**src/rtl/pll_pkg.sv**
```systemverilog
// Shared types for the ADPLL I/D counter path: pending-correction state and stats width.
// Also holds the pending-correction transition and drop rules used by id_counter.
package pll_pkg;

  typedef enum logic [1:0] {PEND_NONE, PEND_ADV, PEND_RET} pend_t;

  localparam int STATS_WIDTH = 16;

  // Opposite strobes cancel a pending correction; simultaneous strobes are ignored.
  function automatic pend_t pend_next(pend_t cur, logic carry, logic borrow);
    pend_t nxt;
    nxt = cur;
    if (carry && !borrow) begin
      nxt = (cur == PEND_RET) ? PEND_NONE : PEND_ADV;
    end else if (borrow && !carry) begin
      nxt = (cur == PEND_ADV) ? PEND_NONE : PEND_RET;
    end
    return nxt;
  endfunction

  function automatic logic pend_drop(pend_t cur, logic carry, logic borrow);
    return ((cur == PEND_ADV) && carry && !borrow) ||
           ((cur == PEND_RET) && borrow && !carry);
  endfunction

endpackage

```
**src/rtl/output_divider.sv**
```systemverilog
// Divide-by-DIV_N stage: toggles divOut_o once every DIV_N rising edges of the I/D output.
// rise_i marks the clock edge on which the I/D output goes high.
module output_divider #(
  parameter int DIV_N = 8
) (
  input  logic clk_i,
  input  logic reset_i,
  input  logic rise_i,
  output logic divOut_o
);

  localparam int DW = (DIV_N > 1) ? $clog2(DIV_N) : 1;

  logic [DW-1:0] div_cnt_q, div_cnt_d;
  logic          div_out_q, div_out_d;
  logic          wrap;

  always_comb begin
    div_cnt_d = div_cnt_q;
    div_out_d = div_out_q;
    wrap      = (div_cnt_q == DW'(DIV_N - 1));
    if (rise_i) begin
      div_cnt_d = wrap ? '0 : div_cnt_q + DW'(1);
      div_out_d = wrap ? ~div_out_q : div_out_q;
    end
  end

  always_ff @(posedge clk_i) begin
    if (reset_i) begin
      div_cnt_q <= '0;
      div_out_q <= 1'b0;
    end else begin
      div_cnt_q <= div_cnt_d;
      div_out_q <= div_out_d;
    end
  end

  assign divOut_o = div_out_q;

endmodule

```
**src/rtl/id_counter.sv**
```systemverilog
// I/D counter of the ADPLL: square wave whose half-periods stretch or shrink by one clock
// per carry/borrow correction, plus the feedback divider. ID_COUNTER_STATS_EN adds correction counters.
module id_counter
  import pll_pkg::*;
#(
  parameter int HALF_PERIOD = 4,
  parameter int DIV_N       = 8
) (
  input  logic clk_i,
  input  logic reset_i,
  input  logic carry_i,
  input  logic borrow_i,
  output logic idOut_o,
  output logic idRise_o,
  output logic divOut_o,
  output logic dropped_o
`ifdef ID_COUNTER_STATS_EN
  ,
  output logic [STATS_WIDTH-1:0] advCount_o,
  output logic [STATS_WIDTH-1:0] retCount_o
`endif
);

  localparam int HW = $clog2(HALF_PERIOD + 2);

  logic [HW-1:0] half_cnt_q, half_cnt_d;
  pend_t         pend_q, pend_d, pend_base;
  logic          id_q, id_d;
  logic          rise_q, rise_d;
  logic          drop_q, drop_d;
  logic          boundary;

  // A correction is consumed at the boundary, so strobes seen there start from NONE.
  always_comb begin
    boundary   = (half_cnt_q == HW'(1));
    pend_base  = boundary ? PEND_NONE : pend_q;
    pend_d     = pend_next(pend_base, carry_i, borrow_i);
    drop_d     = pend_drop(pend_base, carry_i, borrow_i);
    half_cnt_d = half_cnt_q - HW'(1);
    id_d       = id_q;
    rise_d     = 1'b0;
    if (boundary) begin
      id_d   = ~id_q;
      rise_d = ~id_q;
      unique case (pend_q)
        PEND_ADV: half_cnt_d = HW'(HALF_PERIOD - 1);
        PEND_RET: half_cnt_d = HW'(HALF_PERIOD + 1);
        default:  half_cnt_d = HW'(HALF_PERIOD);
      endcase
    end
  end

  always_ff @(posedge clk_i) begin
    if (reset_i) begin
      half_cnt_q <= HW'(HALF_PERIOD);
      pend_q     <= PEND_NONE;
      id_q       <= 1'b0;
      rise_q     <= 1'b0;
      drop_q     <= 1'b0;
    end else begin
      half_cnt_q <= half_cnt_d;
      pend_q     <= pend_d;
      id_q       <= id_d;
      rise_q     <= rise_d;
      drop_q     <= drop_d;
    end
  end

  assign idOut_o   = id_q;
  assign idRise_o  = rise_q;
  assign dropped_o = drop_q;

  // Fed the unregistered rise so divOut_o changes on the same edge as idOut_o.
  output_divider #(
    .DIV_N(DIV_N)
  ) u_output_divider (
    .clk_i   (clk_i),
    .reset_i (reset_i),
    .rise_i  (rise_d),
    .divOut_o(divOut_o)
  );

`ifdef ID_COUNTER_STATS_EN
  logic [STATS_WIDTH-1:0] adv_cnt_q, ret_cnt_q;

  always_ff @(posedge clk_i) begin
    if (reset_i) begin
      adv_cnt_q <= '0;
      ret_cnt_q <= '0;
    end else if (boundary) begin
      if ((pend_q == PEND_ADV) && (adv_cnt_q != '1)) adv_cnt_q <= adv_cnt_q + STATS_WIDTH'(1);
      if ((pend_q == PEND_RET) && (ret_cnt_q != '1)) ret_cnt_q <= ret_cnt_q + STATS_WIDTH'(1);
    end
  end

  assign advCount_o = adv_cnt_q;
  assign retCount_o = ret_cnt_q;
`endif

endmodule
```
**config.mk**
```make
export PLATFORM = asap7
export DESIGN_NAME = id_counter
export DESIGN_NICKNAME = d
export VERILOG_FILES = /design/src/rtl/pll_pkg.sv /design/src/rtl/output_divider.sv /design/src/rtl/id_counter.sv
export SDC_FILE = /design/constraint.sdc
export NUM_CORES = 1
export LEC_CHECK = 0
export BUFFER_PORTS_ARGS = -buffer_cell BUFx2_ASAP7_75t_R
export CORE_MARGIN = 1.5
export CORE_UTILIZATION = 45
export CORNER = TC
export CTS_CLUSTER_DIAMETER = 40
export CTS_CLUSTER_SIZE = 30
export DETAILED_ROUTE_END_ITERATION = 10
export GPL_TIMING_DRIVEN = 0
export PLACE_DENSITY = 0.66
export SLEW_MARGIN = 0
export SYNTH_ARGS = -nofsm -noshare
export SYNTH_HDL_FRONTEND = slang
export SYNTH_HIERARCHICAL = 1
export SYNTH_MINIMUM_KEEP_SIZE = 0
export SYNTH_SLANG_ARGS = --single-unit
```
**constraint.sdc**
```tcl
# times in ps, capacitances in fF
create_clock -name clk_i -period 260 [get_ports clk_i]
set_clock_uncertainty 10 [all_clocks]
set_input_delay 26 -clock clk_i [delete_from_list [all_inputs] [get_ports clk_i]]
set_output_delay 26 -clock clk_i [all_outputs]
set_load 5 [all_outputs]
```
==> results of run 1 <==
power groups by stage:
stage,combinational (mW),sequential [mW],clock (mW)
after floorplan,0.0159,0.0643,0
after global placement,0.0193,0.0649,0
after global routing,0.0205,0.0630,0.0311
after detailed placement,0.0194,0.0648,0
after CTS,0.0195,0.0627,0.0295
final,0.0195,0.0628,0.0287
flip-flops by register name (all words and copies together) (netlist names):
name                        cells
dropped_o                       1
half_cnt_q                      3
idOut_o                         1
idRise_o                        1
pend_q                          2
u_output_divider/divOut_o       1
u_output_divider/div_cnt_q      3
worst max-delay path, cell delays in order, from the launching register on:
cell and delay (ps):
DFFHQNx1 55, BUFx6f 26, INVx5 9, AND4x2 45, INVx1 19, OR5x1 44
OAI21x1 10
worst paths after layout:
kind | start | endpoint | slack [ps] | cells past startpoint
setup / recovery | half_cnt_q[0]$_SDFF_PP0_ | u_output_divider/divOut_o$_SDFFE_PP0P_ | 29 | 6
hold / removal | reset_i | u_output_divider/div_cnt_q[2]$_SDFFE_PP0P_ | 2 | 2
setup reg to reg | half_cnt_q[0]$_SDFF_PP0_ | u_output_divider/divOut_o$_SDFFE_PP0P_ | 29 | 6
hold reg to reg | u_output_divider/divOut_o$_SDFFE_PP0P_ | u_output_divider/divOut_o$_SDFFE_PP0P_ | 63 | 2
cells by family after synthesis:
family / share of synthesized area
buf+inv: 0.1066
simple gates: 0.2246
compound gates: 0.2439
flops: 0.3877
xor+xnor: 0.03716
cells in the final DEF (no fill, tap or decap), types with 3 or more instances in the layout:
cell type and n:
OR3x1 4, AO21x1 3, OA31x2 3, DFFHQNx1 12, AND2x2 4, BUFx2 10, INVx1 15
per-layer routing:
layer,vias up,GRT usage
M2,321,0.06925
M4,6,0.02390
M3,30,0.05696
M6,0,0
M7,-,0
M5,0,0.01399
M1,251,-
metrics by stage:
stage / instance area (um2) / util / std cells
detailed placement: 10.47 / 0.5473 / 107
finish: 10.69 / 0.5587 / 110
global route: 10.69 / 0.5587 / 110
global placement: 10.47 / 0.5473 / 107
floorplan: 9.025 / - / 68
CTS: 10.69 / 0.5587 / 110
area by class of cell:
cell class,count,share of cell area
plain buffers,1,0.01364
clock buffers,3,0.02046
inverters,17,0.07640
multi-input cells,38,0.4270
flip-flops and latches,12,0.3274
well taps,32,0.08731
repair buffers,7,0.04775
==> flow_summary.toml, run 1 <==
[cells_and_area]
syn2layout_area_growth_pct = 18.42
fill_cells = 109
ff_latch_area_um2 = 3.499
multi_input_area_um2 = 4.564
drive_gt1_frac = 0.3462
diodes = 0
fin_nets = 84

[floorplan]
placementRows = 16
die_area_um2 = 55.92
die_h_um = 7.478
io_pins = 8
core_um2 = 19.13
fp.dieW_um = 7.478
start_util = 0.4718

[flow_run]
drv_cap = 0

[place]
io_buffers = 7
pre_cts_ws_ps = 26.96
gp_congestion = 0.4769
hpwl_um = 100.7

[critical_path]
worstPathRequired_ps = 278
end_kind = "register"
worst_ep_arrival_time_ps = 249
crit_path_start_kind = "register"
critPathMaxFanout = 7
worst-setup-path-type = "register to register"

[detailed_routing]
first_pass_iters = 2
wl_m4_um = 14
drt_iter0_drc = 28
ant_nets = 0
wl_m3_um = 59
wl_m2_um = 55
routed-via-count = 608
routed_wl_um = 135
viasPerCell = 5.527
drc = 0
top_layer_used = "M5"
wl_per_cell_um = 1.227

[logic_synthesis]
yosysTopAreaCellShare = 0.3877
synth_cell_type_count = 27
yosysTopAreaCell = "DFFHQNx1"
synth_most_common_cell = "INVx1"
synth-main-ff-cell = "DFFHQNx1"
ys_ff_latch = 12
syn_area_um2 = 9.025
synth_area_leaders = "DFFHQNx1, INVx1, OA31x2, AND2x2, OR3x1"
synth_warnings = 33
synth_nets = 72
syn_inst = 68
synthTopCellsByCount = "INVx1, DFFHQNx1, AND2x2, OR3x1"
syn_area_per_cell_um2 = 0.1327
ys_async_sr_fraction = 0
synth_seq_area_share = 0.3877

[global_route]
grt_pass1_vias = 595
grt_pass1_wl_um = 243
grt_max_degree = 11
grt_usage = 0.03318
grt_overflow_total = 0

[clock_tree]
path_clk_slew_ps = 21
cts.path.max_buffers = 2
cts_buffers = 3
clock_latency_ps = 40
clock-sinks = 12
postCtsSetupBuffers = 0
cts-root-buf = "BUFx2"
h-tree-depth = 1
cts_hold_buf = 0
ctsResizeCount = 0
cts_tree = "done"

[power_and_ir_drop]
pwr-share-comb = 0.176
power.total_uw = 111.0
ir_drop_mv = 3.733
p_int_uw = 79.44
power_frac_seq = 0.565
p_switching_uw = 31.60
cellPowerDensity_mw_per_mm2 = 10390
switching_share = 0.2846
p_clk_frac = 0.259
static-leakage-power_nw = 8.521

[timing]
hold_ws_ps = 2.079
drv_slew = 0
setup_viol = 0
tightest_slew_ps = 63.43
finalCritPeriodShare = 0.8871
finalCriticalPeriod_ps = 230.6
hold_viol_final = 0
finalWorstSetupSlack_ps = 29.36
relSlewSlack = 0.8018
tns_ps = 0
rsz0062_at_grt = "no"
fmax_mhz = 4336

[outcome]
run_status = "finished clean"

[min_path]
min_path_type = "input port to register"
Power figures use the tool's default switching activity.
==> run 2: changes to the inputs <==
--- a/config.mk
+++ b/config.mk
@@ -5,6 +5,7 @@
 export SDC_FILE = /design/constraint.sdc
 export NUM_CORES = 1
 export LEC_CHECK = 0
+export ABC_AREA = 1
 export BUFFER_PORTS_ARGS = -buffer_cell BUFx2_ASAP7_75t_R
 export CORE_MARGIN = 1.5
 export CORE_UTILIZATION = 45
==> run 2 against run 1 <==
Against the previous run:
- clock power increased by 30%
- global-route usage decreased by 0.36 points
- register-to-register slack got worse by 21 ps
- critical path depth increased by 1
- sequential power about the same
- worst setup slack got worse by 21 ps
- largest power group unchanged
- combinational power increased by 47%
- fmax decreased by 8.4%
==> flow_summary.toml, run 2 <==
[detailed_routing]
wl_per_cell_um = 0.9919
ant_nets = 0
drt_iter0_drc = 45
routed-via-count = 590
viasPerCell = 4.758
routed_wl_um = 123
drc = 0
first_pass_iters = 2

[cells_and_area]
syn2layout_area_growth_pct = 22.68
fin_nets = 97
layout_common_cells = "INVx1, BUFx2, DFFHQNx1"
layout_commonest_cell = "INVx1"
diodes = 0
largestRegisters = "half_cnt_q x3, u_output_divider/div_cnt_q x3, pend_q x2"
drive_gt1_frac = 0.3804
finalInstanceArea_um2 = 11.98
final_cell_count_no_fill = 124
fill_cells = 111

[timing]
setup_viol = 0
drv_slew = 0
finalCriticalPeriod_ps = 251.9
tightest_slew_ps = 60.26
relSlewSlack = 0.8117
finalCritPeriodShare = 0.9689
fmax_mhz = 3969
hold_viol_final = 0

[critical_path]
worst_ep_arrival_time_ps = 272
end_kind = "register"
crit_path_start_kind = "register"
worstPathRequired_ps = 280
worst-setup-path-type = "register to register"
critPathMaxFanout = 5

[place]
gp_congestion = 0.4619
hpwl_um = 101.9
dp_cells = 115
io_buffers = 7
place_area_um2 = 11.21

[logic_synthesis]
yosysTopAreaCell = "DFFHQNx1"
synthTopCellsByCount = "INVx1, DFFHQNx1, AOI21x1"
syn_area_um2 = 9.769
synth_nets = 80
synth_seq_area_share = 0.3582
synth_cell_type_count = 23
yosysTopAreaCellShare = 0.3582
synth-main-ff-cell = "DFFHQNx1"
syn_inst = 76
synth_warnings = 33
synth_area_leaders = "DFFHQNx1, AOI21x1, OAI21x1, INVx1, NOR2x1"
ys_async_sr_fraction = 0
ys_ff_latch = 12
syn_area_per_cell_um2 = 0.1285
synth_most_common_cell = "INVx1"

[global_route]
grt_max_degree = 8
grt_pass1_vias = 572
grt_overflow_total = 0
grt_usage = 0.02956
grt_pass1_wl_um = 220

[floorplan]
placementRows = 16
core_um2 = 20.06
die_area_um2 = 58.66
fp.dieW_um = 7.659
die_h_um = 7.659
io_pins = 8
start_util = 0.4869

[clock_tree]
path_clk_slew_ps = 23
cts_buffers = 3
cts.path.max_buffers = 2
cts-root-buf = "BUFx2"
clock-sinks = 12
cts_tree = "done"
clock_latency_ps = 41
h-tree-depth = 1

[flow_run]
drv_cap = 0

[min_path]
min_path_type = "input port to register"

[power_and_ir_drop]
static-leakage-power_nw = 9.677
power.total_uw = 128.4
cellPowerDensity_mw_per_mm2 = 10710
ir_drop_mv = 3.084

[outcome]
run_status = "finished clean"
==> run 2: cell types whose count changed after synthesis, sizes merged, moves of 2 or more <==
cell | previous run | this run
AOI21 | 1 | 9
NOR2 | 0 | 8
OAI21 | 1 | 7
NAND2 | 2 | 6
AND2 | 4 | 1
AND4 | 3 | 0
OA31 | 3 | 0
OR3 | 4 | 1
OR2 | 2 | 0
OR4 | 2 | 0
==> run 2: cells by family (layout without fill, tap and decap cells) <==
group,Yosys count,count (layout),share of synthesized area
AO/OA/AOI/OAI,23,23,0.2627
XOR/XNOR,1,1,0.01642
buffers and inverters,20,36,0.1164
flip-flops,12,12,0.3582
AND/OR/NAND/NOR,20,20,0.2463
==> run 2: final cells by class <==
type / instances / area (um2) / share of cell area
Tap cell: 32 / 0.9331 / 0.07786
Inverter: 18 / 0.9185 / 0.07664
Multi-Input combinational cell: 44 / 5.132 / 0.4282
Timing Repair Buffer: 12 / 0.9185 / 0.07664
Sequential cell: 12 / 3.528 / 0.2944
Clock buffer: 4 / 0.3353 / 0.02798
Buffer: 2 / 0.2187 / 0.01825
==> run 2: path summary, 6_finish.rpt <==
check                                                                 from                                          to  slack, ps  cells past startpoint
worst max-delay path                              half_cnt_q[1]$_SDFF_PP0_  u_output_divider/div_cnt_q[1]$_SDFFE_PP0P_          8                      7
worst min register to register  u_output_divider/div_cnt_q[2]$_SDFFE_PP0P_  u_output_divider/div_cnt_q[2]$_SDFFE_PP0P_         51                      1
worst min-delay path                                               carry_i                        pend_q[1]$_SDFF_PP0_          2                      3
worst max register to register                    half_cnt_q[1]$_SDFF_PP0_  u_output_divider/div_cnt_q[1]$_SDFFE_PP0P_          8                      7
==> run 2: repair_timing <==
item	4_1_cts	5_1_grt
setup buffers	2	1
pin swaps	0	1
hold buffers	2	0
resized for setup	2	0
endpoints found under the setup margin	3	1
hold endpoints to repair	1	0
==> run 2: routing by layer <==
metal	wire [um]	up-vias	track usage
M1	-	267	-
M2	53	295	0.06845
M3	50	19	0.04589
M4	9	9	0.01270
M5	9	0	0.02009
M6	0	0	0
M7	0	-	0
==> run 2: through the flow <==
step             util  worst slack (ps)  TNS (ps)  hold WS (ps)
2_1_floorplan       -             3.421         0         10.71
3_3_place_gp   0.5589            -11.09    -19.41         31.93
3_5_place_dp   0.5589            -10.55    -18.11         32.10
4_1_cts        0.5930             5.408         0         1.599
5_1_grt        0.5974           -0.5032   -0.5032         1.322
6_report       0.5974             8.075         0         2.387
==> run 2: worst max-delay path, cell delays in order, from the launching register on <==
cell      delay [ps]
DFFHQNx1          68
INVx5             19
NOR3x2            25
NAND2x2           23
INVx1             21
INVx2             21
OR3x1             24
AND3x2            29
==> run 2: power breakdown <==
part           internal, mW  switching (mW)
registers            0.0589         0.00373
clock network        0.0188          0.0184
logic                0.0118          0.0168
total                0.0895          0.0389
==> run 3: changes to the inputs <==
==> constraint.sdc (replaced) <==
# times in ps, capacitances in fF
create_clock -name clk_i -period 310 [get_ports clk_i]
set_clock_uncertainty 10 [all_clocks]
set_input_delay 31 -clock clk_i [delete_from_list [all_inputs] [get_ports clk_i]]
set_output_delay 31 -clock clk_i [all_outputs]
set_load 5 [all_outputs]
==> run 3 against run 2 <==
Against the previous run:
- register-to-register slack better by 35 ps
- sequential share of layout area rose by 0.67 points
- cell area decreased by 3.0%
- fmax fell by 5.8%
- worst setup slack improved by 35 ps
- via count is 0.85% lower
- cell count is 3.2% lower
- worst hold slack improved by 2.3 ps
- utilization down 1.8 points
- non-clock buffer count decreased by 4
- count of clock-buffer cells in the layout did not move
- critical path type unchanged
- largest power group unchanged
- highest routed layer unchanged
==> flow_summary.toml, run 3 (synthesis results as in run 2) <==
[power_and_ir_drop]
ir_drop_mv = 2.546
cellPowerDensity_mw_per_mm2 = 9016
static-leakage-power_nw = 9.133

[clock_tree]
ctsResizeCount = 0
cts.path.max_buffers = 2
clock_latency_ps = 41
cts_buffers = 3
clock-sinks = 12
cts-root-buf = "BUFx2"
h-tree-depth = 1
cts_tree = "done"
path_clk_slew_ps = 23

[cells_and_area]
fin_nets = 93
layout_common_cells = "INVx1, BUFx2, DFFHQNx1"
syn2layout_area_growth_pct = 18.95
diodes = 0
largestRegisters = "half_cnt_q x3, u_output_divider/div_cnt_q x3, pend_q x2"
layout_commonest_cell = "INVx1"
final_cell_count_no_fill = 120
fill_cells = 108
final_util = 0.5792
drive_gt1_frac = 0.3295

[place]
dp_cells = 115
io_buffers = 7
gp_congestion = 0.4619
hpwl_um = 101.9

[timing]
finalCritPeriodShare = 0.8626
setup_viol = 0
relSlewSlack = 0.7744
finalCriticalPeriod_ps = 267.4
rsz0062_at_grt = "no"
tns_ps = 0
tightest_slew_ps = 72.18
fmax_mhz = 3739
drv_slew = 0
hold_viol_final = 0

[global_route]
grt_pass1_vias = 555
grt_max_degree = 8
grt_overflow_total = 0
grt_pass1_wl_um = 213
grt_usage = 0.02858

[min_path]
hold_depth = 3
min_path_type = "input port to register"

[critical_path]
critPathMaxFanout = 6
worst-setup-path-type = "register to register"
worst_ep_arrival_time_ps = 287
reg2reg_depth = 7
crit_path_start_kind = "register"
end_kind = "register"
worstPathRequired_ps = 330
reg2reg_slack_ps = 43

[outcome]
run_status = "finished clean"

[floorplan]
placementRows = 16
die_area_um2 = 58.66
core_um2 = 20.06
fp.dieW_um = 7.659
start_util = 0.4869
die_h_um = 7.659
io_pins = 8

[flow_run]
drv_cap = 0

[detailed_routing]
viasPerCell = 4.875
wl_per_cell_um = 0.9917
drt_iter0_drc = 57
routed_wl_um = 119
routed-via-count = 585
drc = 0
ant_nets = 0
first_pass_iters = 2
-- run 3: cell types whose count changed in the layout (fill, tap and decap cells not counted), sizes merged --
cell / change
BUF: -4
-- run 3: through the flow --
| stage | worst slack (ps) | area (um2) | hold WS, ps | power [mW] |
|---|---|---|---|---|
| 2_1_floorplan | 53.42 | 9.769 | 15.71 | 0.07269 |
| 4_1_cts | 40.41 | 11.62 | 4.500 | 0.1058 |
| 6_report | 42.58 | 11.62 | 4.691 | 0.1048 |
| 5_1_grt | 30.92 | 11.62 | 4.166 | 0.1084 |
| 3_3_place_gp | 38.91 | 11.21 | 36.93 | 0.07547 |
| 3_5_place_dp | 39.45 | 11.21 | 37.10 | 0.07555 |
-- run 3: power by group --
part	internal [mW]	switching (mW)	total, mW
clock network	0.0158	0.0154	0.0311
registers	0.0492	0.00416	0.0533
logic	0.00789	0.0124	0.0203
-- run 3: cell type report --
class | instances | area, um2 | share of cell area
Buffer | 2 | 0.2187 | 0.01882
Clock buffer | 4 | 0.3353 | 0.02886
Inverter | 18 | 0.9185 | 0.07905
Multi-Input combinational cell | 44 | 5.132 | 0.4417
Sequential cell | 12 | 3.499 | 0.3011
Tap cell | 32 | 0.9331 | 0.08030
Timing Repair Buffer | 8 | 0.5832 | 0.05019
-- run 3: repair_timing --
action                    in CTS  in global routing
hold endpoints to repair       1                  0
setup buffers                  0                  0
hold buffers                   1                  0
-- run 3: final timing paths --
kind | endpoint | from
setup / recovery | u_output_divider/div_cnt_q[1]$_SDFFE_PP0P_ | half_cnt_q[2]$_SDFF_PP1_
hold / removal | u_output_divider/divOut_o$_SDFFE_PP0P_ | reset_i
setup reg to reg | u_output_divider/div_cnt_q[1]$_SDFFE_PP0P_ | half_cnt_q[2]$_SDFF_PP1_
hold reg to reg | u_output_divider/div_cnt_q[2]$_SDFFE_PP0P_ | u_output_divider/div_cnt_q[2]$_SDFFE_PP0P_
-- run 3: worst max-delay path, cell delays in order (launching register included) --
cell,delay (ps)
DFFHQNx1,81
INVx4,20
NOR3x2,26
NAND2x2,24
INVx1,21
INVx2,21
OR3x1,24
AND3x2,29
-- run 3: per-layer routing --
layer,up-vias,routed length [um],GRT usage
M2,296,53,0.06721
M4,9,8,0.01270
M3,21,47,0.04269
M1,259,-,-
M5,0,9,0.02009
M7,-,0,0
M6,0,0,0
